==> config.mk <==
export PLATFORM = asap7
export DESIGN_NAME = uart_rx_unit
export DESIGN_NICKNAME = d
export VERILOG_FILES = /design/src/rtl/uart_rx_unit.sv
export SDC_FILE = /design/constraint.sdc
export NUM_CORES = 1
export LEC_CHECK = 0
export BUFFER_PORTS_ARGS = -buffer_cell BUFx2_ASAP7_75t_R
export CAP_MARGIN = 20
export CORE_AREA = 1 1 12.9 9.6
export CORNER = WC
export DETAILED_ROUTE_END_ITERATION = 8
export DIE_AREA = 0 0 13.9 10.6
export MAX_ROUTING_LAYER = M5
export PLACE_DENSITY = 0.58
export REMOVE_ABC_BUFFERS = 1
export SLEW_MARGIN = 20
export SYNTH_ARGS = -nofsm -noshare
export SYNTH_HDL_FRONTEND = slang
export SYNTH_SLANG_ARGS = --single-unit
==> constraint.sdc <==
# times in ps, capacitances in fF
create_clock -name clock -period 530 [get_ports clock]
set_clock_uncertainty 5 [all_clocks]
set_input_delay 53 -clock clock [delete_from_list [all_inputs] [get_ports clock]]
set_output_delay 53 -clock clock [all_outputs]
set_load 1 [all_outputs]
==> src/rtl/uart_rx_unit.sv <==
// uart_rx_unit: 16x-oversampled UART receiver.
// Recovers start + 8 data bits (LSB first) + optional parity + 1 stop bit
// from an asynchronous serial line. Each completed frame is presented on
// data_out with a one-cycle data_valid pulse. The parity and framing status
// of that frame is presented alongside it.
module uart_rx_unit #(
    parameter int CLK_HZ     = 50_000_000,
    parameter int OVERSAMPLE = 16
) (
    input  logic       clock,
    input  logic       reset,
    input  logic       rx_in,
    input  logic [1:0] parity_type,
    input  logic [1:0] baud_rate,
    output logic [7:0] data_out,
    output logic       data_valid,
    output logic       parity_error,
    output logic       frame_error,
    output logic       active_flag,
    output logic       done_flag
);

    // Tick divisors, rounded to nearest: (CLK_HZ + baud*8) / (baud*16).
    localparam int DIV_2400  = (CLK_HZ + 2400  * 8) / (2400  * 16);
    localparam int DIV_4800  = (CLK_HZ + 4800  * 8) / (4800  * 16);
    localparam int DIV_9600  = (CLK_HZ + 9600  * 8) / (9600  * 16);
    localparam int DIV_19200 = (CLK_HZ + 19200 * 8) / (19200 * 16);

    // The slowest rate needs the widest divider.
    localparam int CW = $clog2(DIV_2400 + 1);
    localparam int SW = $clog2(OVERSAMPLE);

    // The sample counter value that marks the middle of a bit.
    localparam logic [SW-1:0] MID_SAMPLE = SW'(OVERSAMPLE / 2 - 1);

    typedef enum logic [2:0] {
        S_IDLE,
        S_START,
        S_DATA,
        S_PARITY,
        S_STOP,
        S_BREAK
    } state_t;

    state_t          state;
    state_t          state_next;

    logic            sync_1;
    logic            rx_s;
    logic            rx_prev;

    logic [1:0]      div_sel;
    logic [CW-1:0]   div_last;
    logic [CW-1:0]   div_cnt;
    logic [SW-1:0]   sample_cnt;
    logic            tick;
    logic            mid;

    logic [2:0]      bit_cnt;
    logic [7:0]      shift_reg;
    logic            parity_bad;
    logic            parity_sum;

    // FSM strobes produced by the next-state logic.
    logic            start_det;
    logic            false_start;
    logic            shift_en;
    logic            parity_en;
    logic            finish;

    // Two-flop synchroniser plus a delayed copy of rx_s for edge detection.
    // Reset to 1 so that a line that idles high never looks like a start edge.
    always_ff @(posedge clock) begin
        // NOTE: every clocked register uses non-blocking assignment so that
        // all flops sample the values from before the edge.
        if (reset) begin
            sync_1  <= 1'b1;
            rx_s    <= 1'b1;
            rx_prev <= 1'b1;
        end else begin
            sync_1  <= rx_in;
            rx_s    <= sync_1;
            rx_prev <= rx_s;
        end
    end

    // Pick the terminal count of the tick divider for the latched baud rate.
    always_comb begin
        case (div_sel)
            2'b00:   div_last = CW'(DIV_2400  - 1);
            2'b01:   div_last = CW'(DIV_4800  - 1);
            2'b10:   div_last = CW'(DIV_9600  - 1);
            default: div_last = CW'(DIV_19200 - 1);
        endcase
    end

    assign tick = (state != S_IDLE) && (div_cnt == div_last);
    assign mid  = tick && (sample_cnt == MID_SAMPLE);

    // The divider and the sample counter are held at zero in IDLE. This keeps
    // the tick phase locked to the detected start edge.
    always_ff @(posedge clock) begin
        if (reset) begin
            div_cnt    <= '0;
            sample_cnt <= '0;
            div_sel    <= 2'b00;
        end else begin
            if (start_det) begin
                div_sel <= baud_rate;
            end
            if (state == S_IDLE) begin
                div_cnt    <= '0;
                sample_cnt <= '0;
            end else if (tick) begin
                div_cnt    <= '0;
                sample_cnt <= sample_cnt + SW'(1);
            end else begin
                div_cnt    <= div_cnt + CW'(1);
            end
        end
    end

    // State register.
    always_ff @(posedge clock) begin
        if (reset) begin
            state <= S_IDLE;
        end else begin
            state <= state_next;
        end
    end

    // Next-state logic and the per-cycle strobes that drive the datapath.
    always_comb begin
        // NOTE: every combinational output gets a default before the case,
        // so no path leaves a signal unassigned and no latch is inferred.
        state_next  = state;
        start_det   = 1'b0;
        false_start = 1'b0;
        shift_en    = 1'b0;
        parity_en   = 1'b0;
        finish      = 1'b0;

        case (state)
            S_IDLE: begin
                if (rx_prev && !rx_s) begin
                    state_next = S_START;
                    start_det  = 1'b1;
                end
            end
            S_START: begin
                if (mid) begin
                    if (!rx_s) begin
                        state_next = S_DATA;
                    end else begin
                        state_next  = S_IDLE;
                        false_start = 1'b1;
                    end
                end
            end
            S_DATA: begin
                if (mid) begin
                    shift_en = 1'b1;
                    if (bit_cnt == 3'd7) begin
                        if (parity_type == 2'b01 || parity_type == 2'b10) begin
                            state_next = S_PARITY;
                        end else begin
                            state_next = S_STOP;
                        end
                    end
                end
            end
            S_PARITY: begin
                if (mid) begin
                    parity_en  = 1'b1;
                    state_next = S_STOP;
                end
            end
            S_STOP: begin
                if (mid) begin
                    finish     = 1'b1;
                    state_next = rx_s ? S_IDLE : S_BREAK;
                end
            end
            S_BREAK: begin
                if (rx_s) begin
                    state_next = S_IDLE;
                end
            end
            default: begin
                state_next = S_IDLE;
            end
        endcase
    end

    // XOR of the eight data bits and the received parity bit: 1 means the
    // total count of ones is odd.
    assign parity_sum = ^{shift_reg, rx_s};

    // Receive datapath: LSB-first shift register, bit counter, parity result.
    always_ff @(posedge clock) begin
        if (reset) begin
            bit_cnt    <= 3'd0;
            shift_reg  <= 8'h00;
            parity_bad <= 1'b0;
        end else begin
            if (start_det) begin
                bit_cnt    <= 3'd0;
                parity_bad <= 1'b0;
            end
            if (shift_en) begin
                shift_reg <= {rx_s, shift_reg[7:1]};
                bit_cnt   <= bit_cnt + 3'd1;
            end
            if (parity_en) begin
                parity_bad <= (parity_type == 2'b01) ? ~parity_sum : parity_sum;
            end
        end
    end

    // Registered outputs. The byte and its status update together with the
    // valid pulse and hold until the next completion.
    always_ff @(posedge clock) begin
        if (reset) begin
            data_out     <= 8'h00;
            data_valid   <= 1'b0;
            parity_error <= 1'b0;
            frame_error  <= 1'b0;
            active_flag  <= 1'b0;
            done_flag    <= 1'b0;
        end else begin
            data_valid <= finish;
            if (start_det) begin
                active_flag <= 1'b1;
                done_flag   <= 1'b0;
            end
            if (false_start) begin
                active_flag <= 1'b0;
            end
            if (finish) begin
                data_out     <= shift_reg;
                parity_error <= parity_bad;
                frame_error  <= ~rx_s;
                active_flag  <= 1'b0;
                done_flag    <= 1'b1;
            end
        end
    end

endmodule

==> results.cfg, run 1 <==
[run_status]
status = finished, final reports clean

[clocking]
cts_root_buffer = BUFx4
clock_path_buffers = 2
cts_resized = 0
insertion_delay_ps = 85
htree_levels = 2
clk_pin_slew_ps = 42
tritoncts = done
cts_sinks = 48
post-cts-setup-buffers = 0
numCtsBuffers = 5
hold_buffers = 1

[sta]
fin_setup_tns_ps = 0
rsz0062_at_grt = no
finalCritPeriodShare_pct = 93.09
whs_ps = 9.050
fin_ws_ps = 36.60
slew_violations = 0
period_needed_ps = 493.4
final_hold_viol_count = 0
clock.fmax_mhz = 2027
setup_viol = 0
slew_headroom_pct = 47.90
worst_pin_slew_ps = 166.7

[drt]
wl_per_cell_um = 1.698
drtAntennaViolNets = 0
route.layer.m2.wl_um = 317
drc = 0
drtIter0Drc = 45
first_pass_iters = 4
wl_m3_um = 263
routed_wl_um = 635
wl_m4_um = 38
viasPerCell = 6.495
via_count = 2429

[final_layout]
fin_cells = 374
nNetsFinal = 318
fin_util_pct = 41.10
antenna_cells = 0
largest_register_ffs = 11
drive_above_1_share_pct = 35.58
area_delta_synth_final_pct = 5.403

[logic_synthesis]
ys_async_sr_fraction_pct = 0
synth_seq_area_share_pct = 36.27
netlist_area_um2 = 38.59
yosysTopAreaCellShare_pct = 36.27
ys_seq_elements = 48
synthCells = 308
synth-main-ff-cell = DFFHQNx1
avgSynthCellArea_um2 = 0.1253
ys_types = 31
yosysWarnings = 1
synth_area_leaders = DFFHQNx1, OA211x2, XNOR2x2
synth_top_cell_by_area = DFFHQNx1

[setup_path]
crit_path_end_kind = flip-flop
critical_path.max_fanout = 17
crit_chain = NOR3x1 > OA21x2 > OR3x1 > AND5x2 > NAND2x2 > OA211x2
crit_path_max_incr_delay_ps = 129
worstPathArrival_ps = 553
critPathKind = flip-flop to flip-flop
worstPathRequired_ps = 589
crit_family = simple AND/OR/NAND/NOR gates
crit_path_top_delay_cell = DFFHQNx1
cp_num_buf_inv = 0
crit_path_start_kind = flip-flop

[place]
dpl.hpwl_um = 479.1
dpl.cell_count = 365
port_buffers = 19
dp_slack_ps = 40.26
gp_congestion = 0.5489

[power]
power_density_nw_per_um2 = 5125
irDropWorstVdd_uv = 1433
p_leak_nw = 542.2

[die]
die_w_um = 13.90
io_pins = 20
rows = 31
die_y_um = 10.60
start_util_pct = 38.99
die-area_um2 = 147.3
design.core.area_um2 = 98.98

[global_routing]
grt_max_degree = 18
grt_pass1_vias = 2253
grt_overflow_total = 0
grt_pass1_wl_mm = 1.063
track_usage_pct = 7.348

[worst_hold_path]
hold_path_class = primary input to flip-flop

[flow_run]
drv_cap = 0
[cell usage in the layout (no fill, tap or decap), drive strengths merged, types with 3 or more instances in the layout]
master	synthesis	final
OA211	23	23
OAI21	4	4
NAND2	22	22
NOR2	11	11
AND2	17	17
XOR2	5	5
NOR3	3	3
AOI21	4	4
AND3	19	19
DFFHQN	48	48
INV	42	43
XNOR2	14	14
OA21	8	8
AO21	16	16
AND5	7	7
BUF	34	37
AND4	6	6
OR4	7	7
OR3	10	10
[cell type report]
type,instances,area [µm²]
clock buffer,7,0.9185
clock inverter,1,0.1021
sequential,48,14.00
tap,62,1.808
timing repair buffer,30,2.202
multi-input combinational,184,19.81
inverter,42,1.837
fill,484,58.31
[cells in the mapped netlist, types with 5 or more instances]
master     n
DFFHQNx1  48
INVx1     42
BUFx2     26
OA211x2   23
NAND2x1   21
AND3x1    19
AND2x2    17
AO21x1    15
XNOR2x2   14
NOR2x1    11
OR3x1      9
OA21x2     8
OR4x1      7
AND4x1     6
AND5x1     6
BUFx6f     6
XOR2x2     5
[metrics by stage]
step | total power [W] | area [µm²]
floorplan | 0.0001468 | 35.65
global placement | 0.0001572 | 39.58
detailed placement | 0.0001573 | 39.58
CTS | 0.0002099 | 40.68
global route | 0.0002149 | 40.68
finish | 0.0002085 | 40.68
[per-layer routing]
layer,global-route usage [%],part of all wire [%]
M2,14.69,50
M3,9.664,41
M4,1.797,6.0
M5,1.448,2.4
M6,-,0
M7,-,0
[report_power, final]
group          internal (W)  leakage, nW  switching, W
sequential        0.0000901          124    0.00000357
clock             0.0000267         18.5     0.0000280
combinational     0.0000261          400     0.0000334
total              0.000143          542     0.0000650
[worst paths after layout]
check | start | end | slack, ps | cells after the start
max | div_sel[0] | data_out[0] | 37 | 6
min | baud_rate[1] | div_sel[1] | 9 | 2
max reg2reg | div_sel[0] | data_out[0] | 37 | 6
min reg2reg | sync_1 | rx_s | 63 | 1
[cells by family after synthesis]
family / Yosys count / share of synthesized area (%)
AO/OA/AOI/OAI: 58 / 16.51
XOR/XNOR: 19 / 7.896
buffers and inverters: 76 / 12.39
flip-flops: 48 / 36.27
AND/OR/NAND/NOR: 107 / 26.94
No activity file was read; power rests on OpenSTA's default activity.
==> run 2, diff against run 1 <==
Settings changed: CORE_AREA 1 1 12.9 9.6 to 1 1 12.2 9.1, DIE_AREA 0 0 13.9 10.6 to 0 0 13.2 10.1, PLACE_DENSITY 0.58 to 0.63.
==> results.cfg, run 2 (synthesis gave the netlist of run 1 again) <==
[setup_path]
crit_path_top_delay_cell = DFFHQNx1
crit_path_end_kind = flip-flop
crit_path_max_incr_delay_ps = 130
cp_num_buf_inv = 1
r2r_cells = 6
crit_family = simple AND/OR/NAND/NOR gates
worstPathRequired_ps = 588
critPathKind = flip-flop to flip-flop
r2r-start = div_sel[0]
reg2reg_to = data_out[7]
crit_chain = INVx1 > AND4x1 > OR3x2 > AND5x2 > NAND2x2 > OA211x2
worstPathArrival_ps = 564
crit_path_start_kind = flip-flop
r2r_setup_slack_ps = 24
critical_path.max_fanout = 17
crit_path_start = div_sel[0]

[drt]
viasPerCell = 6.655
first_pass_iters = 4
wl_per_cell_um = 1.677
routed_wl_um = 617
drc = 0
route.layer.m2.wl_um = 317
wl_m3_um = 247
wl_m4_um = 37
drtIter0Drc = 69
via_count = 2449
drtAntennaViolNets = 0

[die]
design.core.area_um2 = 87.10
die-area_um2 = 133.3
io_pins = 20
rows = 29
start_util_pct = 44.31
die_w_um = 13.20
die_y_um = 10.10

[place]
dpl.hpwl_um = 446.8
place_area_um2 = 39.32
dp_slack_ps = 28.33
gp_congestion = 0.5707
port_buffers = 19

[global_routing]
track_usage_pct = 7.569
grt_pass1_vias = 2147
grt_max_degree = 22
grt_overflow_total = 0
grt_pass1_wl_mm = 1.004

[sta]
worst_pin_slew_ps = 161.8
setup_viol = 0
rsz0062_at_grt = no
fin_ws_ps = 23.92
clock.fmax_mhz = 1976
slew_violations = 0
slew_headroom_pct = 49.42
final_hold_viol_count = 0
whs_ps = 9.483
finalCritPeriodShare_pct = 95.49
fin_setup_tns_ps = 0
period_needed_ps = 506.1

[final_layout]
layout_common_cells = DFFHQNx1, INVx1, BUFx2, OA211x2, NAND2x1
area_delta_synth_final_pct = 4.761
final_common_cell = DFFHQNx1
nFillCells = 422
antenna_cells = 0
design_area_um2 = 40.43
drive_above_1_share_pct = 35.16
nNetsFinal = 316
largest_register_ffs = 11

[power]
p_leak_nw = 539.2
power_density_nw_per_um2 = 5174
irDropWorstVdd_uv = 2211

[worst_hold_path]
hold_path_depth = 2
hp-start = baud_rate[1]
hold_path_class = primary input to flip-flop
hold_path_end = div_sel[1]

[clocking]
cts_sinks = 48
htree_levels = 2
cts_resized = 0
cts_root_buffer = BUFx4
numCtsBuffers = 5
clk_pin_slew_ps = 41
clock_path_buffers = 2
tritoncts = done
insertion_delay_ps = 84

[run_status]
status = finished, final reports clean

[flow_run]
drv_cap = 0
## run 2: cell types whose count changed in the layout (fill, tap and decap cells not counted)
cell	before	now
BUFx4f	0	1
INVx5	1	0
BUFx2	29	27
## run 2: worst max-delay path by stage
stage	end	slack (ps)	cells after the start
after global routing	data_out[1]	6	6
after floorplan	bit_cnt[1]	40	5
final	data_out[7]	24	6
after detailed placement	data_out[7]	28	6
after global placement	data_out[7]	28	6
after CTS	data_out[7]	24	6
## run 2: layout make-up
cell class / instances / area, µm² / area share (%)
Clock buffer: 8 / 1.035 / 2.560
Timing Repair Buffer: 28 / 2.056 / 5.085
Sequential cell: 48 / 14.00 / 34.62
Tap cell: 58 / 1.691 / 4.183
Multi-Input combinational cell: 184 / 19.81 / 49.01
Inverter: 42 / 1.837 / 4.544
## run 2: layer usage
metal | vias to the layer above | track usage (%) | part of all wire [%]
M5 | 0 | 1.804 | 2.4
M4 | 17 | 1.768 | 6.0
M6 | 0 | - | 0
M7 | - | - | 0
M2 | 1326 | 15.71 | 51
M1 | 1018 | - | -
M3 | 88 | 9.301 | 40
## run 2: repair_timing
action	CTS	global route
hold buffers	1	0
setup buffers	0	0
hold endpoints to repair	1	0
## run 2: through the flow
| stage | total power, W | cells | util [%] |
|---|---|---|---|
| 3_5_place_dp | 0.0001575 | 359 | 45.15 |
| 3_3_place_gp | 0.0001575 | 359 | 45.15 |
| 2_1_floorplan | 0.0001468 | 274 | - |
| 6_report | 0.0002092 | 368 | 46.42 |
| 4_1_cts | 0.0002102 | 368 | 46.42 |
| 5_1_grt | 0.0002155 | 368 | 46.42 |
## run 2: report_power, final
part	leakage [nW]	internal [W]	total, W	switching [W]
clock network	18.6	0.0000284	0.0000551	0.0000267
logic	397	0.0000265	0.0000608	0.0000340
registers	124	0.0000901	0.0000933	0.00000302
total	539	0.000145	0.000209	0.0000636
==> run 3, diff against run 2 <==
--- a/config.mk
+++ b/config.mk
@@ -8,8 +8,8 @@
 export BUFFER_PORTS_ARGS = -buffer_cell BUFx2_ASAP7_75t_R
 export CAP_MARGIN = 20
-export CORE_AREA = 1 1 12.2 9.1
+export CORE_AREA = 1 1 10 11.1
 export CORNER = WC
 export DETAILED_ROUTE_END_ITERATION = 8
-export DIE_AREA = 0 0 13.2 10.1
+export DIE_AREA = 0 0 11 12.1
 export MAX_ROUTING_LAYER = M5
 export PLACE_DENSITY = 0.63
--- a/constraint.sdc
+++ b/constraint.sdc
@@ -4,3 +4,3 @@
 set_input_delay 53 -clock clock [delete_from_list [all_inputs] [get_ports clock]]
 set_output_delay 53 -clock clock [all_outputs]
-set_load 1 [all_outputs]
+set_load 2 [all_outputs]
==> results.cfg, run 3 (synthesis gave the netlist of run 1 again) <==
[clocking]
cts_resized = 0
post-cts-setup-buffers = 0
insertion_delay_ps = 85
cts_root_buffer = BUFx2
cts_sinks = 48
clock_path_buffers = 2
tritoncts = done
numCtsBuffers = 5
htree_levels = 2
clk_pin_slew_ps = 70

[sta]
fin_setup_tns_ps = 0
slew_headroom_pct = 47.64
setup_viol = 0
rsz0062_at_grt = no
clock.fmax_mhz = 2009
finalCritPeriodShare_pct = 93.90
final_hold_viol_count = 0
slew_violations = 0
period_needed_ps = 497.7
worst_pin_slew_ps = 167.6

[worst_hold_path]
hold_path_depth = 2
hp-start = reset
hold_path_class = primary input to flip-flop
hold_path_end = state[2]

[place]
gp_congestion = 0.5893
dpl.hpwl_um = 448.3
port_buffers = 19

[setup_path]
crit_chain = INVx1 > AND4x1 > OR3x2 > AND5x2 > NAND2x2 > OA211x2
crit_path_end_kind = flip-flop
crit_path_top_delay_cell = DFFHQNx1
critical_path.max_fanout = 17
reg2reg_to = data_out[1]
crit_path_start = div_sel[0]
crit_path_max_incr_delay_ps = 134
r2r_setup_slack_ps = 32
worstPathArrival_ps = 557
crit_path_start_kind = flip-flop
r2r-start = div_sel[0]
worstPathRequired_ps = 590
critPathKind = flip-flop to flip-flop
r2r_cells = 6

[die]
die_w_um = 11
die_y_um = 12.10
design.core.area_um2 = 89.55
die-area_um2 = 133.1
start_util_pct = 43.10
rows = 37
io_pins = 20

[power]
p_leak_nw = 541.2
irDropWorstVdd_uv = 1514
power_w = 0.0002114
power_density_nw_per_um2 = 5154

[global_routing]
grt_max_degree = 21
grt_overflow_total = 0
track_usage_pct = 7.366
grt_pass1_vias = 2247
grt_pass1_wl_mm = 1.010

[drt]
wl_per_cell_um = 1.553
viasPerCell = 6.366
drc = 0
via_count = 2451
first_pass_iters = 4
drtAntennaViolNets = 0
drtIter0Drc = 48
routed_wl_um = 598

[final_layout]
drive_above_1_share_pct = 35.37
antenna_cells = 0
nNetsFinal = 317
largest_register_ffs = 11
area_delta_synth_final_pct = 6.272
layout_common_cells = DFFHQNx1, INVx1, BUFx2, OA211x2, NAND2x1
final_common_cell = DFFHQNx1

[flow_run]
drv_cap = 0

[run_status]
status = finished, final reports clean
## run 3: changes by cell type in the layout (fill, tap and decap cells not counted), sizes merged
| cell | delta |
|---|---|
| INV | +1 |
## run 3: how the worst max path moves through the flow
stage / endpoint / slack [ps] / depth (start not counted)
3_3_place_gp: div_cnt[10] / 48 / 6
4_1_cts: data_out[1] / 33 / 6
6_report: data_out[1] / 32 / 6
3_5_place_dp: data_out[1] / 42 / 6
5_1_grt: data_out[0] / 16 / 6
2_1_floorplan: bit_cnt[1] / 40 / 5
## run 3: report_power, final
| group | internal [W] | switching, W | total, W |
|---|---|---|---|
| clock | 0.0000294 | 0.0000278 | 0.0000572 |
| sequential | 0.0000902 | 0.00000346 | 0.0000938 |
| combinational | 0.0000262 | 0.0000338 | 0.0000604 |
| total | 0.000146 | 0.0000651 | 0.000211 |
## run 3: area by class of cell
class | count | area, µm²
multi-input cells | 184 | 19.81
repair buffers | 29 | 2.129
clock buffers | 7 | 1.006
inverters | 42 | 1.837
well taps | 74 | 2.158
clock inverters | 1 | 0.07290
flip-flops and latches | 48 | 14.00
fillers | 469 | 48.54
## run 3: worst max-delay path: cells and delay by family, from the launching register on
kind | cells | cell delay (ps)
buf+inv | 1 | 35
flops | 1 | 134
compound gates | 1 | 53
simple gates | 4 | 247
## run 3: repair_timing
action,CTS,global route
setup endpoints to repair,0,0
hold buffers,2,1
hold endpoints to repair,2,1
## run 3: per-stage QoR
step | hold WS [ps] | cell area (µm²) | util, % | std cells | setup slack (ps)
after floorplan | 41.00 | 35.65 | - | 274 | 39.56
after global placement | 64.55 | 39.72 | 44.35 | 374 | 48.39
after detailed placement | 64.52 | 39.72 | 44.35 | 374 | 42.33
after CTS | 1.419 | 40.94 | 45.72 | 384 | 33.32
after global routing | 1.518 | 41.01 | 45.80 | 385 | 16.38
final | 4.516 | 41.01 | 45.80 | 385 | 32.31
## run 3: routing by layer
metal | vias up | global-route usage [%] | wire length (µm)
M5 | 0 | 1.513 | 13
M3 | 91 | 11.63 | 296
M6 | 0 | - | 0
M1 | 1020 | - | -
M2 | 1322 | 12.67 | 251
M4 | 18 | 1.624 | 37
M7 | - | - | 0
